Note: the PDK is modified. The flow below ran on ASAP7 with modified .lib files, in which the cells' delays, pin capacitances and power were randomly rescaled. The results are therefore not those of the original ASAP7. The other PDK files (.lef, .gds, wire RC) are unchanged.

[src/rtl/multicycle_control_fsm_if.sv]
// rtl/multicycle_control_fsm_if.sv - control bus between the multi-cycle sequencer and the datapath
interface multicycle_control_fsm_if;
    logic [5:0] Opcode;
    logic       Zero;
    logic       mem_ready;
    logic       PCWrite;
    logic       PCWriteCond;
    logic       IorD;
    logic       MemRead;
    logic       MemWrite;
    logic       IRWrite;
    logic       MemtoReg;
    logic       RegDst;
    logic       RegWrite;
    logic       ALUSrcA;
    logic [1:0] ALUSrcB;
    logic [2:0] ALUOp;
    logic [1:0] PCSource;
    logic       instr_done;
    logic       illegal_op;
    logic       bus_error;
    logic [3:0] state_o;

    // Sequencer side: consumes IR/ALU/memory status, drives every control line
    modport master (
        input  Opcode, Zero, mem_ready,
        output PCWrite, PCWriteCond, IorD, MemRead, MemWrite, IRWrite,
               MemtoReg, RegDst, RegWrite, ALUSrcA, ALUSrcB, ALUOp,
               PCSource, instr_done, illegal_op, bus_error, state_o
    );

    // Datapath side
    modport slave (
        output Opcode, Zero, mem_ready,
        input  PCWrite, PCWriteCond, IorD, MemRead, MemWrite, IRWrite,
               MemtoReg, RegDst, RegWrite, ALUSrcA, ALUSrcB, ALUOp,
               PCSource, instr_done, illegal_op, bus_error, state_o
    );
endinterface

[src/rtl/multicycle_control_fsm.sv]
// rtl/multicycle_control_fsm.sv - multi-cycle MIPS main sequencer with memory wait/timeout handling
module multicycle_control_fsm #(
    parameter int unsigned MEM_TIMEOUT = 16
) (
    input  logic                       clk,
    input  logic                       reset,
    multicycle_control_fsm_if.master   bus
);

    typedef enum logic [3:0] {
        S_FETCH   = 4'd0,
        S_DECODE  = 4'd1,
        S_MEMADR  = 4'd2,
        S_MEMRD   = 4'd3,
        S_MEMWB   = 4'd4,
        S_MEMWR   = 4'd5,
        S_EXEC    = 4'd6,
        S_ALUWB   = 4'd7,
        S_BRANCH  = 4'd8,
        S_JUMP    = 4'd9,
        S_ILLEGAL = 4'd10
    } state_t;

    localparam logic [5:0] OP_RTYPE = 6'b000000;
    localparam logic [5:0] OP_ADDI  = 6'b001000;
    localparam logic [5:0] OP_ORI   = 6'b001101;
    localparam logic [5:0] OP_LW    = 6'b100011;
    localparam logic [5:0] OP_SW    = 6'b101011;
    localparam logic [5:0] OP_BEQ   = 6'b000100;
    localparam logic [5:0] OP_J     = 6'b000010;

    localparam logic [7:0] TIMEOUT_CNT = 8'(MEM_TIMEOUT);

    state_t     state, state_next;
    logic [7:0] wait_cnt, wait_cnt_next;
    logic       timeout;
    logic       is_rtype;

    // Timeout only fires if memory is still not ready; a late mem_ready completes normally
    assign timeout  = (wait_cnt == TIMEOUT_CNT) && !bus.mem_ready;
    assign is_rtype = (bus.Opcode == OP_RTYPE);
    assign bus.state_o = reset ? 4'd0 : state;

    // State and wait-counter registers
    always_ff @(posedge clk) begin
        if (reset) begin
            state    <= S_FETCH;
            wait_cnt <= 8'd0;
        end else begin
            state    <= state_next;
            wait_cnt <= wait_cnt_next;
        end
    end

    // Next-state and control decode; reset forces every control line low
    always_comb begin
        state_next      = S_FETCH;
        wait_cnt_next   = 8'd0;
        bus.PCWrite     = 1'b0;
        bus.PCWriteCond = 1'b0;
        bus.IorD        = 1'b0;
        bus.MemRead     = 1'b0;
        bus.MemWrite    = 1'b0;
        bus.IRWrite     = 1'b0;
        bus.MemtoReg    = 1'b0;
        bus.RegDst      = 1'b0;
        bus.RegWrite    = 1'b0;
        bus.ALUSrcA     = 1'b0;
        bus.ALUSrcB     = 2'b00;
        bus.ALUOp       = 3'b000;
        bus.PCSource    = 2'b00;
        bus.instr_done  = 1'b0;
        bus.illegal_op  = 1'b0;
        bus.bus_error   = 1'b0;
        if (!reset) begin
            case (state)
                S_FETCH: begin
                    bus.MemRead = !timeout;
                    bus.ALUSrcB = 2'b01;
                    bus.ALUOp   = 3'b110;
                    if (bus.mem_ready) begin
                        bus.IRWrite = 1'b1;
                        bus.PCWrite = 1'b1;
                        state_next  = S_DECODE;
                    end else if (timeout) begin
                        bus.bus_error = 1'b1;
                    end else begin
                        wait_cnt_next = wait_cnt + 8'd1;
                    end
                end
                S_DECODE: begin
                    bus.ALUSrcB = 2'b11;
                    bus.ALUOp   = 3'b110;
                    case (bus.Opcode)
                        OP_RTYPE, OP_ADDI, OP_ORI: state_next = S_EXEC;
                        OP_LW, OP_SW:              state_next = S_MEMADR;
                        OP_BEQ:                    state_next = S_BRANCH;
                        OP_J:                      state_next = S_JUMP;
                        default:                   state_next = S_ILLEGAL;
                    endcase
                end
                S_MEMADR: begin
                    bus.ALUSrcA = 1'b1;
                    bus.ALUSrcB = 2'b10;
                    bus.ALUOp   = 3'b110;
                    state_next  = (bus.Opcode == OP_LW) ? S_MEMRD : S_MEMWR;
                end
                S_MEMRD: begin
                    bus.IorD    = 1'b1;
                    bus.MemRead = !timeout;
                    if (bus.mem_ready) begin
                        state_next = S_MEMWB;
                    end else if (timeout) begin
                        bus.bus_error = 1'b1;
                    end else begin
                        state_next    = S_MEMRD;
                        wait_cnt_next = wait_cnt + 8'd1;
                    end
                end
                S_MEMWB: begin
                    bus.RegWrite   = 1'b1;
                    bus.MemtoReg   = 1'b1;
                    bus.instr_done = 1'b1;
                end
                S_MEMWR: begin
                    bus.IorD     = 1'b1;
                    bus.MemWrite = !timeout;
                    if (bus.mem_ready) begin
                        bus.instr_done = 1'b1;
                    end else if (timeout) begin
                        bus.bus_error = 1'b1;
                    end else begin
                        state_next    = S_MEMWR;
                        wait_cnt_next = wait_cnt + 8'd1;
                    end
                end
                S_EXEC, S_ALUWB: begin
                    bus.ALUSrcB = is_rtype ? 2'b00 : 2'b10;
                    bus.ALUOp   = is_rtype ? 3'b111 :
                                  (bus.Opcode == OP_ORI) ? 3'b101 : 3'b110;
                    if (state == S_EXEC) begin
                        bus.ALUSrcA = 1'b1;
                        state_next  = S_ALUWB;
                    end else begin
                        bus.RegWrite   = 1'b1;
                        bus.RegDst     = is_rtype;
                        bus.instr_done = 1'b1;
                    end
                end
                S_BRANCH: begin
                    bus.ALUSrcA     = 1'b1;
                    bus.ALUOp       = 3'b100;
                    bus.PCWriteCond = 1'b1;
                    bus.PCSource    = 2'b01;
                    bus.instr_done  = 1'b1;
                end
                S_JUMP: begin
                    bus.PCWrite    = 1'b1;
                    bus.PCSource   = 2'b10;
                    bus.instr_done = 1'b1;
                end
                S_ILLEGAL: begin
                    bus.illegal_op = 1'b1;
                end
                default: state_next = S_FETCH;
            endcase
        end
    end

endmodule
[src/flat_wrapper.sv]
// flat-port wrapper written by rule: the top's interface ports become plain ports
module multicycle_control_fsm_flat 
#(
    parameter int unsigned MEM_TIMEOUT = 16
)
  (clk, reset, bus_Opcode, bus_Zero, bus_mem_ready, bus_PCWrite, bus_PCWriteCond, bus_IorD, bus_MemRead, bus_MemWrite, bus_IRWrite, bus_MemtoReg, bus_RegDst, bus_RegWrite, bus_ALUSrcA, bus_ALUSrcB, bus_ALUOp, bus_PCSource, bus_instr_done, bus_illegal_op, bus_bus_error, bus_state_o);
  multicycle_control_fsm_if bus_i ();
  input  logic clk;
  input  logic reset;
  input wire logic [$bits(bus_i.Opcode)-1:0] bus_Opcode;
  input wire logic [$bits(bus_i.Zero)-1:0] bus_Zero;
  input wire logic [$bits(bus_i.mem_ready)-1:0] bus_mem_ready;
  output wire logic [$bits(bus_i.PCWrite)-1:0] bus_PCWrite;
  output wire logic [$bits(bus_i.PCWriteCond)-1:0] bus_PCWriteCond;
  output wire logic [$bits(bus_i.IorD)-1:0] bus_IorD;
  output wire logic [$bits(bus_i.MemRead)-1:0] bus_MemRead;
  output wire logic [$bits(bus_i.MemWrite)-1:0] bus_MemWrite;
  output wire logic [$bits(bus_i.IRWrite)-1:0] bus_IRWrite;
  output wire logic [$bits(bus_i.MemtoReg)-1:0] bus_MemtoReg;
  output wire logic [$bits(bus_i.RegDst)-1:0] bus_RegDst;
  output wire logic [$bits(bus_i.RegWrite)-1:0] bus_RegWrite;
  output wire logic [$bits(bus_i.ALUSrcA)-1:0] bus_ALUSrcA;
  output wire logic [$bits(bus_i.ALUSrcB)-1:0] bus_ALUSrcB;
  output wire logic [$bits(bus_i.ALUOp)-1:0] bus_ALUOp;
  output wire logic [$bits(bus_i.PCSource)-1:0] bus_PCSource;
  output wire logic [$bits(bus_i.instr_done)-1:0] bus_instr_done;
  output wire logic [$bits(bus_i.illegal_op)-1:0] bus_illegal_op;
  output wire logic [$bits(bus_i.bus_error)-1:0] bus_bus_error;
  output wire logic [$bits(bus_i.state_o)-1:0] bus_state_o;
  assign bus_i.Opcode = bus_Opcode;
  assign bus_i.Zero = bus_Zero;
  assign bus_i.mem_ready = bus_mem_ready;
  assign bus_PCWrite = bus_i.PCWrite;
  assign bus_PCWriteCond = bus_i.PCWriteCond;
  assign bus_IorD = bus_i.IorD;
  assign bus_MemRead = bus_i.MemRead;
  assign bus_MemWrite = bus_i.MemWrite;
  assign bus_IRWrite = bus_i.IRWrite;
  assign bus_MemtoReg = bus_i.MemtoReg;
  assign bus_RegDst = bus_i.RegDst;
  assign bus_RegWrite = bus_i.RegWrite;
  assign bus_ALUSrcA = bus_i.ALUSrcA;
  assign bus_ALUSrcB = bus_i.ALUSrcB;
  assign bus_ALUOp = bus_i.ALUOp;
  assign bus_PCSource = bus_i.PCSource;
  assign bus_instr_done = bus_i.instr_done;
  assign bus_illegal_op = bus_i.illegal_op;
  assign bus_bus_error = bus_i.bus_error;
  assign bus_state_o = bus_i.state_o;
  multicycle_control_fsm #(.MEM_TIMEOUT(MEM_TIMEOUT)) u_core (.clk(clk), .reset(reset), .bus(bus_i));
endmodule
[config.mk]
export PLATFORM = asap7
export DESIGN_NAME = multicycle_control_fsm_flat
export DESIGN_NICKNAME = d
export VERILOG_FILES = /design/src/rtl/multicycle_control_fsm_if.sv /design/src/rtl/multicycle_control_fsm.sv /design/src/flat_wrapper.sv
export SDC_FILE = /design/constraint.sdc
export NUM_CORES = 1
export LEC_CHECK = 0
export ABC_AREA = 1
export BC_NLDM_LIB_FILES = /design/modified/asap7sc7p5t_AO_RVT_FF_nldm_211120.lib /design/modified/asap7sc7p5t_INVBUF_RVT_FF_nldm_220122.lib /design/modified/asap7sc7p5t_OA_RVT_FF_nldm_211120.lib /design/modified/asap7sc7p5t_SIMPLE_RVT_FF_nldm_211120.lib /design/modified/asap7sc7p5t_SEQ_RVT_FF_nldm_220123.lib
export BUFFER_PORTS_ARGS = -buffer_cell BUFx2_ASAP7_75t_R
export CAP_MARGIN = 30
export CORE_ASPECT_RATIO = 1.75
export CORE_MARGIN = 1
export CORE_UTILIZATION = 30
export CORNER = BC
export DETAILED_ROUTE_END_ITERATION = 8
export GPL_ROUTABILITY_DRIVEN = 0
export SETUP_SLACK_MARGIN = 5.0
export SYNTH_ARGS = -nofsm -noshare
export SYNTH_HDL_FRONTEND = slang
export SYNTH_SLANG_ARGS = --single-unit
export TNS_END_PERCENT = 100
[constraint.sdc]
# times in ps, capacitances in fF
create_clock -name clk -period 430 [get_ports clk]
set_input_delay 86 -clock clk [delete_from_list [all_inputs] [get_ports clk]]
set_output_delay 86 -clock clk [all_outputs]
set_load 5 [all_outputs]
[asap7_excerpts/config.mk]
# Some lines of asap7/config.mk
# The design's config.mk overrides what is set with ?=.
export DONT_USE_CELLS          = *x1p*_ASAP7* *xp*_ASAP7*
export DONT_USE_CELLS          += SDF* ICG*
export IO_PLACER_H             ?= M4
export IO_PLACER_V             ?= M5
export MIN_ROUTING_LAYER       ?= M2
export MIN_CLK_ROUTING_LAYER   ?= M4
export MAX_ROUTING_LAYER       ?= M7
[asap7_excerpts/tech.lef]
# Some lines of asap7/lef/asap7_tech_1x_201209.lef
LAYER M1
  TYPE ROUTING ;
  DIRECTION VERTICAL ;
  PITCH 0.036 ;
  WIDTH 0.018 ;
END M1
LAYER M2
  TYPE ROUTING ;
  DIRECTION HORIZONTAL ;
  WIDTH 0.018 ;
  PITCH 0.045 0.036 ;
END M2
LAYER M3
  TYPE ROUTING ;
  DIRECTION VERTICAL ;
  PITCH 0.036 ;
  WIDTH 0.018 ;
END M3
LAYER M4
  TYPE ROUTING ;
  DIRECTION HORIZONTAL ;
  PITCH 0.048 ;
  WIDTH 0.024 ;
END M4
LAYER M5
  TYPE ROUTING ;
  DIRECTION VERTICAL ;
  PITCH 0.048 ;
  WIDTH 0.024 ;
END M5
LAYER M6
  TYPE ROUTING ;
  DIRECTION HORIZONTAL ;
  PITCH 0.064 ;
  WIDTH 0.032 ;
END M6
LAYER M7
  TYPE ROUTING ;
  DIRECTION VERTICAL ;
  PITCH 0.064 ;
  WIDTH 0.032 ;
  TYPE ROUTING ;
  DIRECTION VERTICAL ;
END M7
# Some lines of asap7/lef/asap7sc7p5t_28_R_1x_220121a.lef
SITE asap7sc7p5t
  CLASS CORE ;
  SIZE 0.054 BY 0.270 ;
END asap7sc7p5t
[asap7_excerpts/setRC.tcl]
# Some lines of asap7/setRC.tcl
# kohm/um and fF/um, for estimates until the routed wires are extracted.
set_layer_rc -layer M2 -resistance 4.62311E-02 -capacitance 1.84542E-01
set_layer_rc -layer M3 -resistance 3.63251E-02 -capacitance 1.53955E-01
set_layer_rc -layer M4 -resistance 2.03083E-02 -capacitance 1.89434E-01
set_layer_rc -layer M5 -resistance 1.93005E-02 -capacitance 1.71593E-01
set_layer_rc -layer M6 -resistance 1.18619E-02 -capacitance 1.76146E-01
set_layer_rc -layer M7 -resistance 1.25311E-02 -capacitance 1.47030E-01
set_wire_rc -signal -resistance 3.23151E-02 -capacitance 1.73323E-01
set_wire_rc -clock -resistance 5.13971E-02 -capacitance 1.44549E-01
[asap7_excerpts/modified/cells.lib]
/* Modified .lib (not the original ASAP7 values) */
/* Excerpt of the modified library that the flow read. It holds, for a selection of cell families,
   the type with the most instances after synthesis (run 1). Some cells of the worst setup path
   after synthesis (run 1) are included. Delay tables are given for some arcs of that path, cut to
   the rows and columns near its slews and loads. Further tables are examples, with their first few
   index points only. All files have the units and conditions of the first. Other cells, attributes
   and tables are omitted. */
/* /design/modified/asap7sc7p5t_AO_RVT_FF_nldm_211120.lib (modified) */
library (asap7sc7p5t_AO_RVT_FF_nldm_211120) {
  delay_model : table_lookup;
  capacitive_load_unit (1,ff);
  leakage_power_unit : "1pW";
  time_unit : "1ps";
  voltage_unit : "1V";
  input_threshold_pct_fall : 50;
  input_threshold_pct_rise : 50;
  nom_voltage : 0.77;
  output_threshold_pct_fall : 50;
  output_threshold_pct_rise : 50;
  slew_lower_threshold_pct_fall : 10;
  slew_lower_threshold_pct_rise : 10;
  slew_upper_threshold_pct_fall : 90;
  slew_upper_threshold_pct_rise : 90;
  lu_table_template (delay_template_7x7_x1) {
    variable_1 : input_net_transition;
    variable_2 : total_output_net_capacitance;
  }
  cell (AO21x1_ASAP7_75t_R) {
    area : 0.08748;
    leakage_power () {
      value : 56.5904;
    }
    pin (Y) {
      direction : output;
      function : "(A1 * A2) + (B)";
      timing () {
        related_pin : "A1";
        timing_sense : positive_unate;
        timing_type : combinational;
        cell_rise (delay_template_7x7_x1) {
          index_1 ("5, 10, 20");
          index_2 ("0.72, 1.44, 2.88");
          values ( \
            "13.9052, 16.4704, 21.0651", \
            "14.8953, 17.4647, 22.0533", \
            "16.5346, 19.151, 23.7884" \
          );
        }
      }
    }
    pin (A1) {
      direction : input;
      capacitance : 0.539407;
    }
    pin (A2) {
      direction : input;
      capacitance : 0.551731;
    }
    pin (B) {
      direction : input;
      capacitance : 0.551983;
    }
  }
}
/* /design/modified/asap7sc7p5t_INVBUF_RVT_FF_nldm_220122.lib (modified) */
library (asap7sc7p5t_INVBUF_RVT_FF_nldm_211120) {
  lu_table_template (delay_template_7x7_x1) {
    variable_1 : input_net_transition;
    variable_2 : total_output_net_capacitance;
  }
  cell (BUFx2_ASAP7_75t_R) {
    area : 0.0729;
    pin (Y) {
      direction : output;
      function : "A";
      timing () {
        related_pin : "A";
        timing_sense : positive_unate;
        timing_type : combinational;
        cell_rise (delay_template_7x7_x1) {
          index_1 ("5, 10");
          index_2 ("5.76, 11.52, 23.04");
          values ( \
            "18.0921, 25.3865, 39.7261", \
            "19.5384, 26.8315, 41.1671" \
          );
        }
      }
    }
    pin (A) {
      direction : input;
      capacitance : 0.530879;
    }
  }
  cell (BUFx6f_ASAP7_75t_R) {
    area : 0.1458;
    leakage_power () {
      value : 198.307;
    }
    pin (Y) {
      direction : output;
      function : "A";
      timing () {
        related_pin : "A";
        timing_sense : positive_unate;
        timing_type : combinational;
        cell_fall (delay_template_7x7_x1) {
          index_1 ("5, 10");
          index_2 ("2.88, 5.76, 11.52, 23.04");
          values ( \
            "10.9624, 12.4954, 15.0717, 19.6419", \
            "12.5632, 14.0851, 16.6803, 21.2413" \
          );
        }
      }
    }
    pin (A) {
      direction : input;
      capacitance : 1.22651;
    }
  }
  cell (INVx1_ASAP7_75t_R) {
    area : 0.04374;
    leakage_power () {
      value : 28.3761;
    }
    pin (Y) {
      direction : output;
      function : "!A";
      timing () {
        related_pin : "A";
        timing_sense : negative_unate;
        timing_type : combinational;
        cell_rise (delay_template_7x7_x1) {
          index_1 ("5, 10, 20");
          index_2 ("0.72, 1.44");
          values ( \
            "5.81731, 8.02926", \
            "7.47277, 9.91282", \
            "9.81556, 13.0567" \
          );
        }
      }
    }
    pin (A) {
      direction : input;
      capacitance : 0.587996;
    }
  }
}
/* /design/modified/asap7sc7p5t_OA_RVT_FF_nldm_211120.lib (modified) */
library (asap7sc7p5t_OA_RVT_FF_nldm_211120) {
  lu_table_template (delay_template_7x7_x1) {
    variable_1 : input_net_transition;
    variable_2 : total_output_net_capacitance;
  }
  power_lut_template (power_template_7x7_x1) {
    variable_1 : input_transition_time;
    variable_2 : total_output_net_capacitance;
  }
  cell (OAI21x1_ASAP7_75t_R) {
    area : 0.11664;
    leakage_power () {
      value : 120.878;
    }
    pin (Y) {
      direction : output;
      function : "(!A1 * !A2) + (!B)";
      timing () {
        related_pin : "A1";
        timing_sense : negative_unate;
        timing_type : combinational;
        cell_rise (delay_template_7x7_x1) {
          index_1 ("5, 10");
          index_2 ("0.72, 1.44");
          values ( \
            "7.24289, 9.06304", \
            "8.67304, 10.4646" \
          );
        }
      }
      internal_power () {
        related_pin : "B";
        when : "(!A1 * A2)";
        rise_power (power_template_7x7_x1) {
          index_1 ("5, 10, 20");
          index_2 ("0.72, 1.44, 2.88");
          values ( \
            "0.63663, 0.64894, 0.666061", \
            "0.621882, 0.62931, 0.645005", \
            "0.622058, 0.627695, 0.633568" \
          );
        }
      }
    }
    pin (A1) {
      direction : input;
      capacitance : 1.02854;
    }
    pin (A2) {
      direction : input;
      capacitance : 0.895504;
    }
    pin (B) {
      direction : input;
      capacitance : 1.14448;
    }
  }
}
/* /design/modified/asap7sc7p5t_SIMPLE_RVT_FF_nldm_211120.lib (modified) */
library (asap7sc7p5t_SIMPLE_RVT_FF_nldm_250407) {
  lu_table_template (delay_template_7x7) {
    variable_1 : input_net_transition;
    variable_2 : total_output_net_capacitance;
  }
  power_lut_template (power_template_7x7) {
    variable_1 : input_transition_time;
    variable_2 : total_output_net_capacitance;
  }
  cell (AND3x1_ASAP7_75t_R) {
    area : 0.08748;
    cell_leakage_power : 80.6029;
    leakage_power () {
      value : 80.6029;
    }
    pin (Y) {
      direction : output;
      function : "(A * B * C)";
      timing () {
        related_pin : "A";
        timing_sense : positive_unate;
        timing_type : combinational;
        cell_rise (delay_template_7x7) {
          index_1 ("5, 10, 20, 40, 80");
          index_2 ("0.72, 1.44, 2.88, 5.76, 11.52");
          values ( \
            "16.5154, 19.1996, 23.783, 32.0168, 47.7256", \
            "17.8321, 20.5013, 25.0776, 33.3243, 49.044", \
            "20.442, 23.1253, 27.716, 35.9579, 51.693", \
            "23.9576, 26.6677, 31.3768, 39.7856, 55.5863", \
            "28.9371, 31.6752, 36.3346, 44.7173, 60.676" \
          );
        }
      }
      internal_power () {
        related_pin : "C";
        rise_power (power_template_7x7) {
          index_1 ("5, 10, 20");
          index_2 ("0.72, 1.44, 2.88");
          values ( \
            "0.575779, 0.591415, 0.610283", \
            "0.558801, 0.574268, 0.593196", \
            "0.543049, 0.553167, 0.570028" \
          );
        }
      }
    }
    pin (A) {
      direction : input;
      capacitance : 0.561857;
    }
    pin (B) {
      direction : input;
      capacitance : 0.526704;
    }
    pin (C) {
      direction : input;
      capacitance : 0.555059;
    }
  }
  cell (NAND2x1_ASAP7_75t_R) {
    area : 0.08748;
    cell_leakage_power : 51.116;
    leakage_power () {
      value : 51.116;
    }
    pin (Y) {
      direction : output;
      function : "(!A) + (!B)";
      timing () {
        related_pin : "A";
        timing_sense : negative_unate;
        timing_type : combinational;
        cell_rise (delay_template_7x7) {
          index_1 ("5, 10");
          index_2 ("0.72, 1.44, 2.88");
          values ( \
            "8.91818, 11.2208, 15.6967", \
            "10.8031, 13.1194, 17.6258" \
          );
        }
      }
    }
    pin (A) {
      direction : input;
      capacitance : 1.18688;
    }
    pin (B) {
      direction : input;
      capacitance : 1.1886;
    }
  }
  cell (NOR2x1_ASAP7_75t_R) {
    area : 0.08748;
    cell_leakage_power : 50.9189;
    leakage_power () {
      value : 50.9189;
    }
    pin (Y) {
      direction : output;
      function : "(!A * !B)";
      timing () {
        related_pin : "B";
        timing_sense : negative_unate;
        timing_type : combinational;
        cell_rise (delay_template_7x7) {
          index_1 ("5, 10");
          index_2 ("2.88, 5.76, 11.52");
          values ( \
            "15.1189, 24.7018, 43.7122", \
            "17.087, 26.7057, 45.7508" \
          );
        }
      }
    }
    pin (A) {
      direction : input;
      capacitance : 1.27464;
    }
    pin (B) {
      direction : input;
      capacitance : 1.2919;
    }
  }
  cell (OR2x2_ASAP7_75t_R) {
    area : 0.08748;
    cell_leakage_power : 76.8953;
    leakage_power () {
      value : 76.8953;
    }
    pin (Y) {
      direction : output;
      function : "(A) + (B)";
      timing () {
        related_pin : "A";
        timing_sense : positive_unate;
        timing_type : combinational;
        cell_rise (delay_template_7x7) {
          index_1 ("10, 20, 40");
          index_2 ("2.88, 5.76");
          values ( \
            "18.0117, 22.1299", \
            "20.9237, 25.031", \
            "25.1895, 29.3525" \
          );
        }
      }
    }
    pin (A) {
      direction : input;
      capacitance : 0.614307;
    }
    pin (B) {
      direction : input;
      capacitance : 0.612085;
    }
  }
  cell (XOR2x2_ASAP7_75t_R) {
    area : 0.16038;
    cell_leakage_power : 110.404;
    leakage_power () {
      value : 110.404;
    }
    pin (Y) {
      direction : output;
      function : "(A * !B) + (!A * B)";
      timing () {
        related_pin : "A";
        timing_sense : non_unate;
        timing_type : combinational;
        cell_rise (delay_template_7x7) {
          index_1 ("5, 10");
          index_2 ("1.44, 2.88");
          values ( \
            "32.3898, 36.0148", \
            "34.4473, 38.0781" \
          );
        }
      }
    }
    pin (A) {
      direction : input;
      capacitance : 0.846452;
    }
    pin (B) {
      direction : input;
      capacitance : 0.919479;
    }
  }
}
/* /design/modified/asap7sc7p5t_SEQ_RVT_FF_nldm_220123.lib (modified) */
library (asap7sc7p5t_SEQ_RVT_FF_nldm_220123) {
  lu_table_template (delay_template_7x7) {
    variable_1 : input_net_transition;
    variable_2 : total_output_net_capacitance;
  }
  power_lut_template (passive_power_template_7x1) {
    variable_1 : input_transition_time;
  }
  cell (DFFHQNx1_ASAP7_75t_R) {
    area : 0.2916;
    leakage_power () {
      value : 200.428;
    }
    pin (QN) {
      direction : output;
      function : "IQN";
      timing () {
        related_pin : "CLK";
        timing_sense : non_unate;
        timing_type : rising_edge;
        cell_rise (delay_template_7x7) {
          index_1 ("5, 10");
          index_2 ("0.72, 1.44, 2.88");
          values ( \
            "58.396, 64.1591, 73.5819", \
            "61.1171, 66.8114, 76.2449" \
          );
        }
      }
    }
    pin (CLK) {
      direction : input;
      capacitance : 0.50635;
      internal_power () {
        when : "(!D * !QN)";
        fall_power (passive_power_template_7x1) {
          index_1 ("5, 10, 20");
          values ( \
            "0.671543, 0.666122, 0.661298" \
          );
        }
      }
    }
    pin (D) {
      direction : input;
      capacitance : 0.602709;
    }
    ff (IQN,IQNN) {
      clocked_on : "CLK";
      next_state : "!D";
    }
  }
}
Results with the modified .lib:
=== Yosys cells after proc, flatten, opt, wreduce, memory -nomap -nowiden ===
Index checks and enable logic that the tools add are counted.

* Add/subtract/negate cells: 1
* Equal/unequal tests: 17
* Mux-type cells: 51
* Bitwise gates (word level): 1
* Reductions and logical operators: 15

{| class="wikitable"
|+ Operator list
! operator !! count
|-
| 1-bit 2-to-1 mux || 29
|-
| 4-bit case mux with 6 select lines || 1
|-
| 4-bit by 3-bit == test with 1-bit output, second input constant || 4
|-
| 4-bit case mux with 4 select lines || 1
|-
| 3-bit 2-to-1 mux || 5
|-
| 4-bit == test, second input constant || 3
|-
| 6-bit by 4-bit == test with 1-bit output, second input constant || 2
|-
| 6-bit == test, second input constant || 2
|-
| 4-bit 2-to-1 mux || 3
|-
| 3-bit OR reduction || 4
|-
| 2-bit 2-to-1 mux || 5
|-
| 2-bit OR reduction || 5
|-
| 3-bit case mux with 3 select lines || 1
|-
| 8-bit by 1-bit adder with 8-bit output, second input constant || 1
|-
| 4-bit by 2-bit == test with 1-bit output, second input constant || 2
|-
| 8-bit by 5-bit == test with 1-bit output, second input constant || 1
|-
| 2-bit case mux with 4 select lines || 1
|-
| 6-bit by 2-bit == test with 1-bit output, second input constant || 1
|-
| 6-bit by 3-bit == test with 1-bit output, second input constant || 1
|-
| 6-bit zero test || 1
|-
| 1-bit case mux with 2 select lines || 3
|-
| 4-bit by 1-bit == test with 1-bit output, second input constant || 1
|-
| 4-bit zero test || 1
|-
| 2-bit case mux with 2 select lines || 1
|-
| 5 further kinds || 6
|}

* Register bits: 12
* Input port bits: 10
* Output and inout port bits: 24

=== Logic depth before layout (Yosys ltp) ===
Gate-level depths: netlist (run 1).

* Depth after elaboration: 6
* Gate-level depth with buffers: 9
* Depth with buffers taken out: 8

=== Worst setup path after synthesis (run 1) ===
Ideal clock, no wire load.

* Path type: in2out
* Start: input reset
* End: output bus_ALUOp[0]
* Arrival time: 228.1 ps
* Path slack: 115.9 ps
* Stages: 6
* Path buffers: 2
* Cell sequence: BUFx6f > NOR2x1 > AND3x1 > BUFx2 > OR2x2 > AND3x1

* Word-level cells in the longest chain between the ends: 1

{| class="wikitable"
|+ Ends and longest elaborated chain
! what !! RTL line !! RTL
|-
| start, declared || flat_wrapper.sv:9 || <nowiki>input logic reset;</nowiki>
|-
| 3-bit 2-to-1 mux || multicycle_control_fsm.sv:75 || <nowiki>if (!reset) begin</nowiki>
|-
| end, declared || flat_wrapper.sv:24 || <nowiki>output wire logic [$bits(bus_i.ALUOp)-1:0] bus_ALUOp;</nowiki>
|}

Every way passes these cells.

=== Worst setup path after layout (run 1) ===
* Start: register u_core.state[1]
* End: output bus_ALUOp[0]

* Word-level cells in the longest chain between the ends: 4
* Elaborated cells on any way between the ends: 10
* Classes of those cells: 5 x eq/ne; 2 x mux; 3 x reduce/logical

{| class="wikitable"
|+ Ends and longest elaborated chain
! what !! RTL line !! RTL
|-
| start, declared || multicycle_control_fsm.sv:34 || <nowiki>state_t state, state_next;</nowiki>
|-
| start signal, assigned || multicycle_control_fsm.sv:50 || <nowiki>state <= state_next;</nowiki>
|-
| 4-bit by 2-bit == test with 1-bit output (tied with other cells) || multicycle_control_fsm.sv:76 || <nowiki>case (state)</nowiki>
|-
| 3-bit OR reduction (no line) / 2-bit OR reduction (equally long branches) || - ||
|-
| 3-bit case mux with 3 select lines * || multicycle_control_fsm.sv:76 ||
|-
| 3-bit 2-to-1 mux * || multicycle_control_fsm.sv:75 ||
|}

Every way passes the cells marked *; elsewhere a longest branch is shown, timed or not.

=== Use of the excerpt's cells after synthesis (run 1) ===
{| class="wikitable"
|+ Cells by type
! cell !! count !! area of all instances (um^2)
|-
| INVx1 || 25 || 1.094
|-
| AND3x1 || 21 || 1.837
|-
| OAI21x1 || 16 || 1.866
|-
| NOR2x1 || 15 || 1.312
|-
| DFFHQNx1 || 12 || 3.499
|-
| NAND2x1 || 12 || 1.050
|-
| AO21x1 || 6 || 0.525
|-
| OR2x2 || 5 || 0.437
|-
| XOR2x2 || 3 || 0.481
|-
| BUFx6f || 3 || 0.437
|-
| BUFx2 || 2 || 0.146
|-
| types not in the excerpt (15) || 42 || 4.447
|-
| total || 162 || 17.132
|}

=== Slew, load and delay along the worst setup path after synthesis (run 1) ===
Ideal clock, no wire load.

* Path type: in2out
* Arrival at the input port: 86.0 ps

{| class="wikitable"
|+ Arc by arc
! cell !! pins !! edges !! slew at the input (ps) !! fanout !! output load (fF) !! cell delay (ps) !! arrival at the output (ps)
|-
| BUFx6f || A -> Y || fall -> fall || 0.0 || 6 || 8.33 || 12.0 || 98.0
|-
| NOR2x1 || B -> Y || fall -> rise || 9.8 || 2 || 5.56 || 26.0 || 124.0
|-
| AND3x1 || A -> Y || rise -> rise || 53.5 || 1 || 0.53 || 24.9 || 148.9
|-
| BUFx2 || A -> Y || rise -> rise || 9.2 || 4 || 6.68 || 20.5 || 169.4
|-
| OR2x2 || A -> Y || rise -> rise || 21.3 || 2 || 5.56 || 25.0 || 194.4
|-
| AND3x1 || A -> Y || rise -> rise || 19.6 || 1 || 5.00 || 33.7 || 228.1
|}

* Arrival time: 228.1 ps
* Required time: 344.0 ps
* Path slack: 115.9 ps

Results with the modified .lib:
==> impl_results.md, run 1 <==
- Status: finished, final reports clean
- Crit path launch type: register
- PD cells: around 8000 nW/µm²
- Crit-path cells: INVx5, AND3x1, OAI21x1, INVx1, OR2x2, AND3x1, BUFx2
- Top cells by area, synth: DFFHQNx1 (20%), OAI21x1 (11%), AND3x1 (11%), NOR2x1 (7.7%), INVx1 (6.4%)
- Post-layout min period: 352.8 ps
- Fin area: ~21 µm²
- Top cells by count, synth: INVx1 (25), AND3x1 (21), OAI21x1 (16)
- DR DRC count: 0
- Number of max-cap violations: 0
- Slew at the pin closest to its max-slew limit: approximately 110 ps
- Sequential area share after synthesis: between 20% and 30%
- Vias per inst: around 5
- Reg area: ~3.5 µm²
- # diodes: 0
- Wire length of the first global-routing pass: ~590 µm
- WL M3: roughly 210 µm
- Start of the worst register-to-register path: u_core.state[1]
- CP max FO: 10
- CP max stage delay: approximately 110 ps
- Post-DP HPWL: ~310 µm
- Setup Total Neg Slack: 0 ps
- Critical Path AT: approximately 270 ps
- HP Start: u_core.wait_cnt[0]
- Die extent in x: between 7 and 8 µm
- CP Class: register to output pin
- Worst-path clk slew: 16 ps
- Grt peak-use layer: M3
- Routed wl M4: between 15 and 20 µm
- Core area: between 50 and 60 µm²
- GRT M4 Usage: 1.215%
- Die Ht: ~12 µm
- Hold slack: approximately 77 ps
- Final setup viols: 0
- IO Count: 34
- M2 track demand over resource: under 10%
- Placed cell areas: roughly 21 µm²
- Final #Nets: a little over 200
- Flops & latches, synth: 12
- Slowest library cell on the worst path: DFFHQNx1
- CTS resizes: 0
- Synth cell types: 26
- Final worst setup slack: between 70 and 80 ps
- Synthesized area: 17.13 µm²
- Num CTS Buffers: 3
- CTS Buffer Depth: 2
- Final Slew Violations: 0
- DRT iter0 DRCs: 10
- Largest net degree at the start of global routing: 11
- Initial Util: 31.08%
- Antenna Nets Post-Route: 0
- GRT Total Usage: under 10%
- Clk_skew: 1.547 ps
- Async set or reset register ratio after synthesis: 0%
- Avg Cell Area, Syn: about 0.11 µm²
- Syn Nets: between 150 and 200
- Post-CTS Setup Inserts: 0
- Routed Wire Length: around 350 µm
- Top FF cell, synth: DFFHQNx1
- Critical Path Most Common Cell: AND3x1
- CTS H-Tree Depth: 1
- Multi-input logic area: 11.56 µm²
- Mapped Cells: approximately 160
- CP startpoint: u_core.state[1]
- Ys Warns: 1
- Hold Crit Class: register to register
- Post-Place Setup Slack: roughly 110 ps
- Site Rows: 36
- Vias: ~1.4k
- Fillers: 347
- DR WL/cell: 1.332 µm
- Wire length on M2: 101 µm
- Area growth syn-to-layout: 24.43%
- VDD IR-drop max: around 0.0030 V
- Grt M3 use: 11.98%
- Critical path required time: approximately 340 ps
- P_leak: ~14 nW
- Vias in the first global route: between 1k and 1.5k
- Hold Vio Cnt, Final: 0
- DRT Pass-1 Iters: 2
- Share of layout cells above drive strength 1: 34.72%
- I/O Buffers: 32
- Total gr overflow: 0
- Final period util: between 80 and 90%
- Top-count cell post-synth: INVx1
- Placed cells: ~260
- Finished Layout Cells: about 270
- Crit end category: output pin
- Die footprint: 92.51 µm²
- CTS Sinks: 12
- CTS Hold Bufs: 0
- Slew HR: between 60% and 70%
- Fmax: ~2800 MHz
- Share of the synthesized area in the top cell type: approximately a fifth
- TritonCTS clock tree: done
- Unrepaired setup endpoints after global routing: false
- Worst skew pair latency: 28 ps
- CTS Root Cell: BUFx2
- Yosys top cell by area: DFFHQNx1
[placed cells by master (no fill, tap or decap), types with 2 or more instances in the layout]
master,instances
INVx1,25
NOR2x1,15
NAND2x1,12
INVx2,2
AOI21x1,4
BUFx2,35
AND2x2,12
XOR2x2,3
DFFHQNx1,12
AND4x1,9
AND3x1,21
NOR2x2,3
AO21x1,6
OR2x2,5
OAI21x1,16
NAND3x1,2
OA21x2,2
[layout make-up]
class | instances | share of cell area (%)
Inverter | 29 | 6.566
Tap cell | 72 | 9.850
Sequential cell | 12 | 16.42
Clock buffer | 4 | 1.573
Timing Repair Buffer | 33 | 11.35
Multi-Input combinational cell | 115 | 54.24
[final timing paths]
| check | to | slack (ps) | cells after the start |
|---|---|---|---|
| min | u_core.wait_cnt[0] | 77 | 1 |
| min reg2reg | u_core.wait_cnt[0] | 77 | 1 |
| max | bus_ALUOp[0] | 77 | 7 |
| max reg2reg | u_core.wait_cnt[7] | 179 | 8 |
[logic make-up after synthesis]
| family | count (synthesis) | share of synthesized area [%] |
|---|---|---|
| DFF | 12 | 20.43 |
| AOI/OAI and AO/OA | 30 | 19.49 |
| buffers and inverters | 35 | 12.09 |
| xor gates and xnor gates | 3 | 2.809 |
| and+or+nand+nor | 82 | 45.19 |
[power breakdown]
group          total, mW  switching [mW]  leakage [nW]  internal [mW]
clock             0.0336          0.0142         0.165         0.0195
sequential        0.0478         0.00459          2.62         0.0432
combinational     0.0882          0.0471          11.0         0.0411
total              0.170          0.0658          13.8          0.104
[stage by stage]
step	util, %	power, mW
after floorplan	-	0.1228
after global placement	38.07	0.1381
after CTS	38.68	0.1710
after global routing	38.68	0.1751
after detailed placement	38.07	0.1380
final	38.68	0.1696
[critical path: cells and delay by family, from the launching register on]
| family | cells | cell delay, ps |
|---|---|---|
| buf+inv | 3 | 48 |
| compound gates | 1 | 13 |
| simple gates | 3 | 68 |
| flops | 1 | 108 |
[routing by layer]
layer,vias to the layer above,part of all wire (%)
M4,25,5.4
M6,0,0
M5,0,5.7
M7,-,0
M3,44,60
M1,590,-
M2,702,29
[registers in the layout (all words and copies together) (netlist names)]
register,count
u_core.wait_cnt,8
u_core.state,4
(Power assumes the default switching activity.)
==> run 2: changes to the inputs <==
==> constraint.sdc (replaced) <==
# times in ps, capacitances in fF
create_clock -name clk -period 320 [get_ports clk]
set_input_delay 64 -clock clk [delete_from_list [all_inputs] [get_ports clk]]
set_output_delay 64 -clock clk [all_outputs]
set_load 5 [all_outputs]
Results with the modified .lib:
==> run 2 against run 1 <==
Cell count is 1.9% higher; via count up 2.2%; sequential share of layout area fell by 0.28 points; first-iteration DRC count up 70%; die area did not move; clock power rose by 35%; combinational power increased by 43%.
==> impl_results.md, run 2 (synthesized netlist as in run 1, its figures left out) <==
- Crit end category: output pin (unchanged)
- Die extent in x: 7.712 µm (unchanged)
- CP Class: register to output pin (unchanged)
- Hold Crit Class: primary input to register (was register to register)
- Setup Total Neg Slack: 0 ps (unchanged)
- Core area: 55.11 µm² (unchanged)
- Clk_skew: 1.889 ps (was 1.547 ps)
- Critical path required time: 256 ps (was 344 ps)
- Post-Place Setup Slack: 44.36 ps (was 112.2 ps)
- CTS Buffer Depth: 2 (unchanged)
- IO Count: 34 (unchanged)
- Hold Vio Cnt, Final: 0 (unchanged)
- CP startpoint: u_core.state[1] (unchanged)
- GRT Total Usage: 4.724% (was 4.808%)
- Most common cell after layout, fill and taps aside: BUFx2 (unchanged)
- Multi-input logic area: 11.58 µm² (was 11.56 µm²)
- Initial Util: 31.08% (unchanged)
- Vias per inst: 5.152 (was 5.136)
- Largest net degree at the start of global routing: 10 (was 11)
- Final worst setup slack: 18.01 ps (was 77.20 ps)
- Most frequent cells in the layout: BUFx2 (35), INVx1 (25), AND3x1 (20), OAI21x1 (16), NOR2x1 (15) (was BUFx2 (35), INVx1 (25), AND3x1 (21), OAI21x1 (16), NOR2x1 (15))
- Total power: 232.5 µW (was 169.6 µW)
- WHS Path Cells: 5 (was 1)
- DRT Pass-1 Iters: 3 (was 2)
- Start of the worst register-to-register path: u_core.state[1] (unchanged)
- CTS Hold Bufs: 0 (unchanged)
- CTS Sinks: 12 (unchanged)
- HP Start: bus_Opcode[3] (was u_core.wait_cnt[0])
- Vias in the first global route: 1422 (was 1412)
- Max reg flops: 8 (unchanged)
- Unrepaired setup endpoints after global routing: false (unchanged)
- Post-layout min period: around 300 ps
- Routed wl M4: 18 µm (was 19 µm)
- Worst skew pair latency: 28 ps (about the same)
- Top Registers: u_core.wait_cnt (8), u_core.state (4) (unchanged)
- Die Ht: 12.00 µm (unchanged)
- Uppermost routed layer: M5 (unchanged)
- Wire length of the first global-routing pass: 584 µm (was 585 µm)
- VDD IR-drop max: 0.003446 V (was 0.002974 V)
- DRT iter0 DRCs: 17 (was 10)
- I/O Buffers: 32 (unchanged)
- Die footprint: 92.51 µm² (unchanged)
- Num CTS Buffers: 3 (unchanged)
- Largest reg by FF count: u_core.wait_cnt (unchanged)
- P_leak: 14.39 nW (was 13.78 nW)
- TritonCTS clock tree: done (unchanged)
- Number of max-cap violations: 0 (unchanged)
- DR WL/cell: 1.319 µm (was 1.332 µm)
- Critical Path AT: 238 ps (was 267 ps)
- Routed Wire Length: 356 µm (was 353 µm)
- WL M3: 213 µm (was 211 µm)
- Hold slack: 61.66 ps (was 77.15 ps)
- Crit path launch type: register (unchanged)
- Fillers: 340 (was 347)
- CP max FO: 8 (was 10)
- Final #Nets: 209 (was 204)
- DR DRC count: 0 (unchanged)
- Final Slew Violations: 0 (unchanged)
- Share of layout cells above drive strength 1: 37.37% (was 34.72%)
- Final setup viols: 0 (unchanged)
- Area growth syn-to-layout: 27.15% (was 24.43%)
- Fmax: roughly 3300 MHz
- CTS Root Cell: BUFx2 (unchanged)
- Final period util: 94.37%
- CTS H-Tree Depth: 1 (unchanged)
- Site Rows: 36 (unchanged)
- Slew HR: 79.13% (was 65.33%)
- PD cells: 10670 nW/µm² (was 7957 nW/µm²)
- Post-DP HPWL: 313.9 µm (was 312.5 µm)
- Antenna Nets Post-Route: 0 (unchanged)
- Worst-path clk slew: 17 ps (was 16 ps)
- Total gr overflow: 0 (unchanged)
- R2R cell count: 9 (was 8)
- Status: finished, final reports clean (unchanged)
- Reg area: 3.514 µm² (was 3.499 µm²)
- Vias: 1391 (was 1361)
- Slew at the pin closest to its max-slew limit: 66.80 ps (was 110.9 ps)
- Wire length on M2: 104 µm (was 101 µm)
- # diodes: 0 (unchanged)
## run 2: changes by cell type in the layout (fill, tap and decap cells not counted), sizes merged
cell | previous run | this run
BUF | 37 | 42
## run 2: final timing paths
path	slack, ps	endpoint
max	18	bus_ALUOp[0]
min	62	u_core.state[1]
max reg2reg	92	u_core.wait_cnt[7]
min reg2reg	78	u_core.wait_cnt[0]
## run 2: layout make-up
type | instances | share of cell area, %
Inverter | 29 | 6.426
Timing Repair Buffer | 38 | 13.12
Clock buffer | 4 | 1.539
Tap cell | 72 | 9.639
Multi-Input combinational cell | 115 | 53.15
Sequential cell | 12 | 16.13
## run 2: stage by stage
| stage | instance area (µm²) | utilization, % | instances |
|---|---|---|---|
| final | 21.78 | 39.52 | 270 |
| after global routing | 21.78 | 39.52 | 270 |
| after CTS | 21.49 | 38.99 | 267 |
| after detailed placement | 21.16 | 38.39 | 263 |
| after global placement | 21.16 | 38.39 | 263 |
| after floorplan | 17.13 | - | 162 |
## run 2: worst max-delay path: stages, from the launching register on
cell and delay (ps):
DFFHQNx1 71, BUFx3 24, INVx5 9, AND3x2 29
OAI21x1 11, INVx1 12, OR2x2 16, AND3x1 17
BUFx2 18
## run 2: what timing repair did
| action | 4_1_cts | 5_1_grt |
|---|---|---|
| endpoints found under the setup margin | 0 | 2 |
| endpoints found under the hold margin | 0 | 0 |
| setup buffers | 0 | 3 |
| resized for setup | 0 | 2 |
## run 2: report_power, final
part	leakage, nW	switching, mW	internal [mW]
combinational	11.5	0.0671	0.0590
sequential	2.68	0.00288	0.0582
clock	0.165	0.0193	0.0262
## run 2: routing by layer
metal / vias up / track usage (%)
M3: 56 / 11.73
M1: 600 / -
M7: - / 0
M5: 0 / 1.803
M6: 0 / 0
M2: 710 / 7.655
M4: 25 / 1.125
==> run 3: changes to the inputs <==
--- a/config.mk
+++ b/config.mk
@@ -10,7 +10,7 @@
 export BUFFER_PORTS_ARGS = -buffer_cell BUFx2_ASAP7_75t_R
 export CAP_MARGIN = 30
 export CORE_ASPECT_RATIO = 1.75
-export CORE_MARGIN = 1
+export CORE_MARGIN = 0.75
 export CORE_UTILIZATION = 30
 export CORNER = BC
 export DETAILED_ROUTE_END_ITERATION = 8
Results with the modified .lib:
==> run 3 against run 2 <==
Sequential share of layout area up 0.29 points; sequential power up 1%; flip-flop and latch count unchanged; register-to-register slack worse by 5 ps; largest cell class unchanged; largest power group unchanged; clock skew shrank 0.51 ps; setup slack got worse by 4.3 ps; highest routed layer unchanged; worst hold slack improved by 3.0 ps; clock power fell by 25%; final area fell by 1.7%.
==> impl_results.md, run 3 (synthesized netlist as in run 1, its figures left out) <==
- Number of max-cap violations: 0 (unchanged)
- Critical Path AT: 242 ps (was 238 ps)
- Total gr overflow: 0 (unchanged)
- Antenna Nets Post-Route: 0 (unchanged)
- CTS Root Cell: BUFx2 (unchanged)
- Critical path required time: 256 ps (about the same)
- GRT Total Usage: 5.412% (was 4.724%)
- CTS Sinks: 12 (unchanged)
- PD cells: 10200 nW/µm² (was 10670 nW/µm²)
- HP Start: bus_Opcode[3] (unchanged)
- DRT Pass-1 Iters: 2 (was 3)
- Hold Vio Cnt, Final: 0 (unchanged)
- Fin util: 38.84% (was 39.52%)
- Start of the worst register-to-register path: u_core.state[1] (unchanged)
- Crit end category: output pin (unchanged)
- Initial Util: 31.08% (unchanged)
- Final setup viols: 0 (unchanged)
- Total power: 218.4 µW (was 232.5 µW)
- Wire length of the first global-routing pass: 588 µm (was 584 µm)
- Worst skew pair latency: 27 ps (was 28 ps)
- Register-to-register setup slack: 87 ps (was 92 ps)
- Share of layout cells above drive strength 1: 36.08% (was 37.37%)
- Clk_skew: 1.383 ps (was 1.889 ps)
- Die footprint: 82.91 µm² (was 92.51 µm²)
- Hold Crit Class: primary input to register (unchanged)
- IO Count: 34 (unchanged)
- DR WL/cell: 1.316 µm (was 1.319 µm)
- Num CTS Buffers: 3 (unchanged)
- CTS H-Tree Depth: 1 (unchanged)
- Final Slew Violations: 0 (unchanged)
- Fillers: 332 (was 340)
- Final period util: 95.73% (was 94.37%)
- VDD IR-drop max: 0.002757 V (was 0.003446 V)
- Crit path launch type: register (unchanged)
- Finished Layout Cells: 266 (was 270)
- CP max FO: 8 (unchanged)
- Fmax: 3265 MHz (was 3311 MHz)
- Vias in the first global route: 1426 (was 1422)
- Core area: 55.11 µm² (unchanged)
- DRT iter0 DRCs: 14 (was 17)
- Routed Wire Length: 350 µm (was 356 µm)
- CP startpoint: u_core.state[1] (unchanged)
- Post-layout min period: 306.3 ps (was 302.0 ps)
- DR DRC count: 0 (unchanged)
- Max reg flops: 8 (unchanged)
- Vias: 1372 (was 1391)
- Die Ht: 11.50 µm (was 12.00 µm)
- TritonCTS clock tree: done (unchanged)
- R2R cell count: 9 (unchanged)
- I/O Buffers: 32 (unchanged)
- Worst-path clk slew: 15 ps (was 17 ps)
- P_leak: 14.02 nW (was 14.39 nW)
- Final #Nets: 206 (was 209)
- Placed cells: 263 (unchanged)
- FF-to-FF End: u_core.wait_cnt[6] (was u_core.wait_cnt[7])
- Vias per inst: 5.158 (was 5.152)
- Most frequent cells in the layout: BUFx2 (35), INVx1 (25), AND3x1 (20), OAI21x1 (16), NOR2x1 (15) (unchanged)
- CP Class: register to output pin (unchanged)
- Slew HR: 79.06% (was 79.13%)
- Largest net degree at the start of global routing: 10 (unchanged)
- Post-CTS Setup Inserts: 0 (unchanged)
- Post-DP HPWL: 303.3 µm (was 313.9 µm)
- Area growth syn-to-layout: 24.94% (was 27.15%)
- Unrepaired setup endpoints after global routing: true (was false)
- Hold slack: 64.61 ps (was 61.66 ps)
- Most common cell after layout, fill and taps aside: BUFx2 (unchanged)
- Setup Total Neg Slack: 0 ps (unchanged)
- Slew at the pin closest to its max-slew limit: 67.01 ps (was 66.80 ps)
- CTS Buffer Depth: 2 (unchanged)
- # diodes: 0 (unchanged)
- CTS Hold Bufs: 0 (unchanged)
- Status: finished, final reports clean (unchanged)
- Largest reg by FF count: u_core.wait_cnt (unchanged)
- Site Rows: 36 (unchanged)
- Die extent in x: 7.212 µm (was 7.712 µm)
- Top Registers: u_core.wait_cnt (8), u_core.state (4) (unchanged)
- Crit path capture: bus_ALUOp[0] (unchanged)
[run 3: changes by cell type in the layout (fill, tap and decap cells not counted)]
cell    delta
BUFx4f     -1
BUFx3      -3
[run 3: final cells by class]
class                   instances  area, µm²  area share, %
multi-input cells             115      11.58          54.09
repair buffers                 35      2.595          12.13
clock buffers                   3     0.2187          1.022
well taps                      72      2.100          9.809
flip-flops and latches         12      3.514          16.42
inverters                      29      1.400          6.540
[run 3: worst min path at each step]
stage / to / slack (ps) / depth (start not counted)
6_report: u_core.state[1] / 65 / 5
5_1_grt: u_core.state[1] / 63 / 5
4_1_cts: u_core.state[3] / 63 / 4
3_5_place_dp: u_core.wait_cnt[0] / 76 / 1
3_3_place_gp: u_core.wait_cnt[0] / 77 / 1
2_1_floorplan: u_core.wait_cnt[0] / 73 / 1
[run 3: repair_timing]
item | in CTS | in global routing
resized for setup | 0 | 2
setup endpoints to repair | 0 | 3
hold endpoints to repair | 0 | 0
[run 3: worst max-delay path: stages, from the launching register on]
cell      delay, ps
DFFHQNx1         75
BUFx3            26
INVx5             9
AND3x2           29
OAI21x1          11
INVx1            12
OR2x2            16
AND3x1           17
BUFx2            18
[run 3: per-stage QoR]
stage               setup WS [ps]  instance area [µm²]
CTS                         8.432                21.37
finish                      13.68                21.40
global placement            45.20                21.16
detailed placement          44.28                21.16
floorplan                   34.82                17.13
global route                3.904                21.40
[run 3: power by group]
part | switching (mW) | leakage, nW | internal [mW]
sequential | 0.00370 | 2.68 | 0.0582
combinational | 0.0661 | 11.2 | 0.0561
clock | 0.0176 | 0.0992 | 0.0165
[run 3: routing by layer]
metal	routed length, µm	track usage [%]	vias to the layer above	part of all wire (%)
M1	-	-	593	-
M2	102	8.993	693	29
M3	211	13.54	61	60
M4	19	1.242	25	5.4
M5	16	1.829	0	4.6
M6	0	0	0	0
M7	0	0	-	0
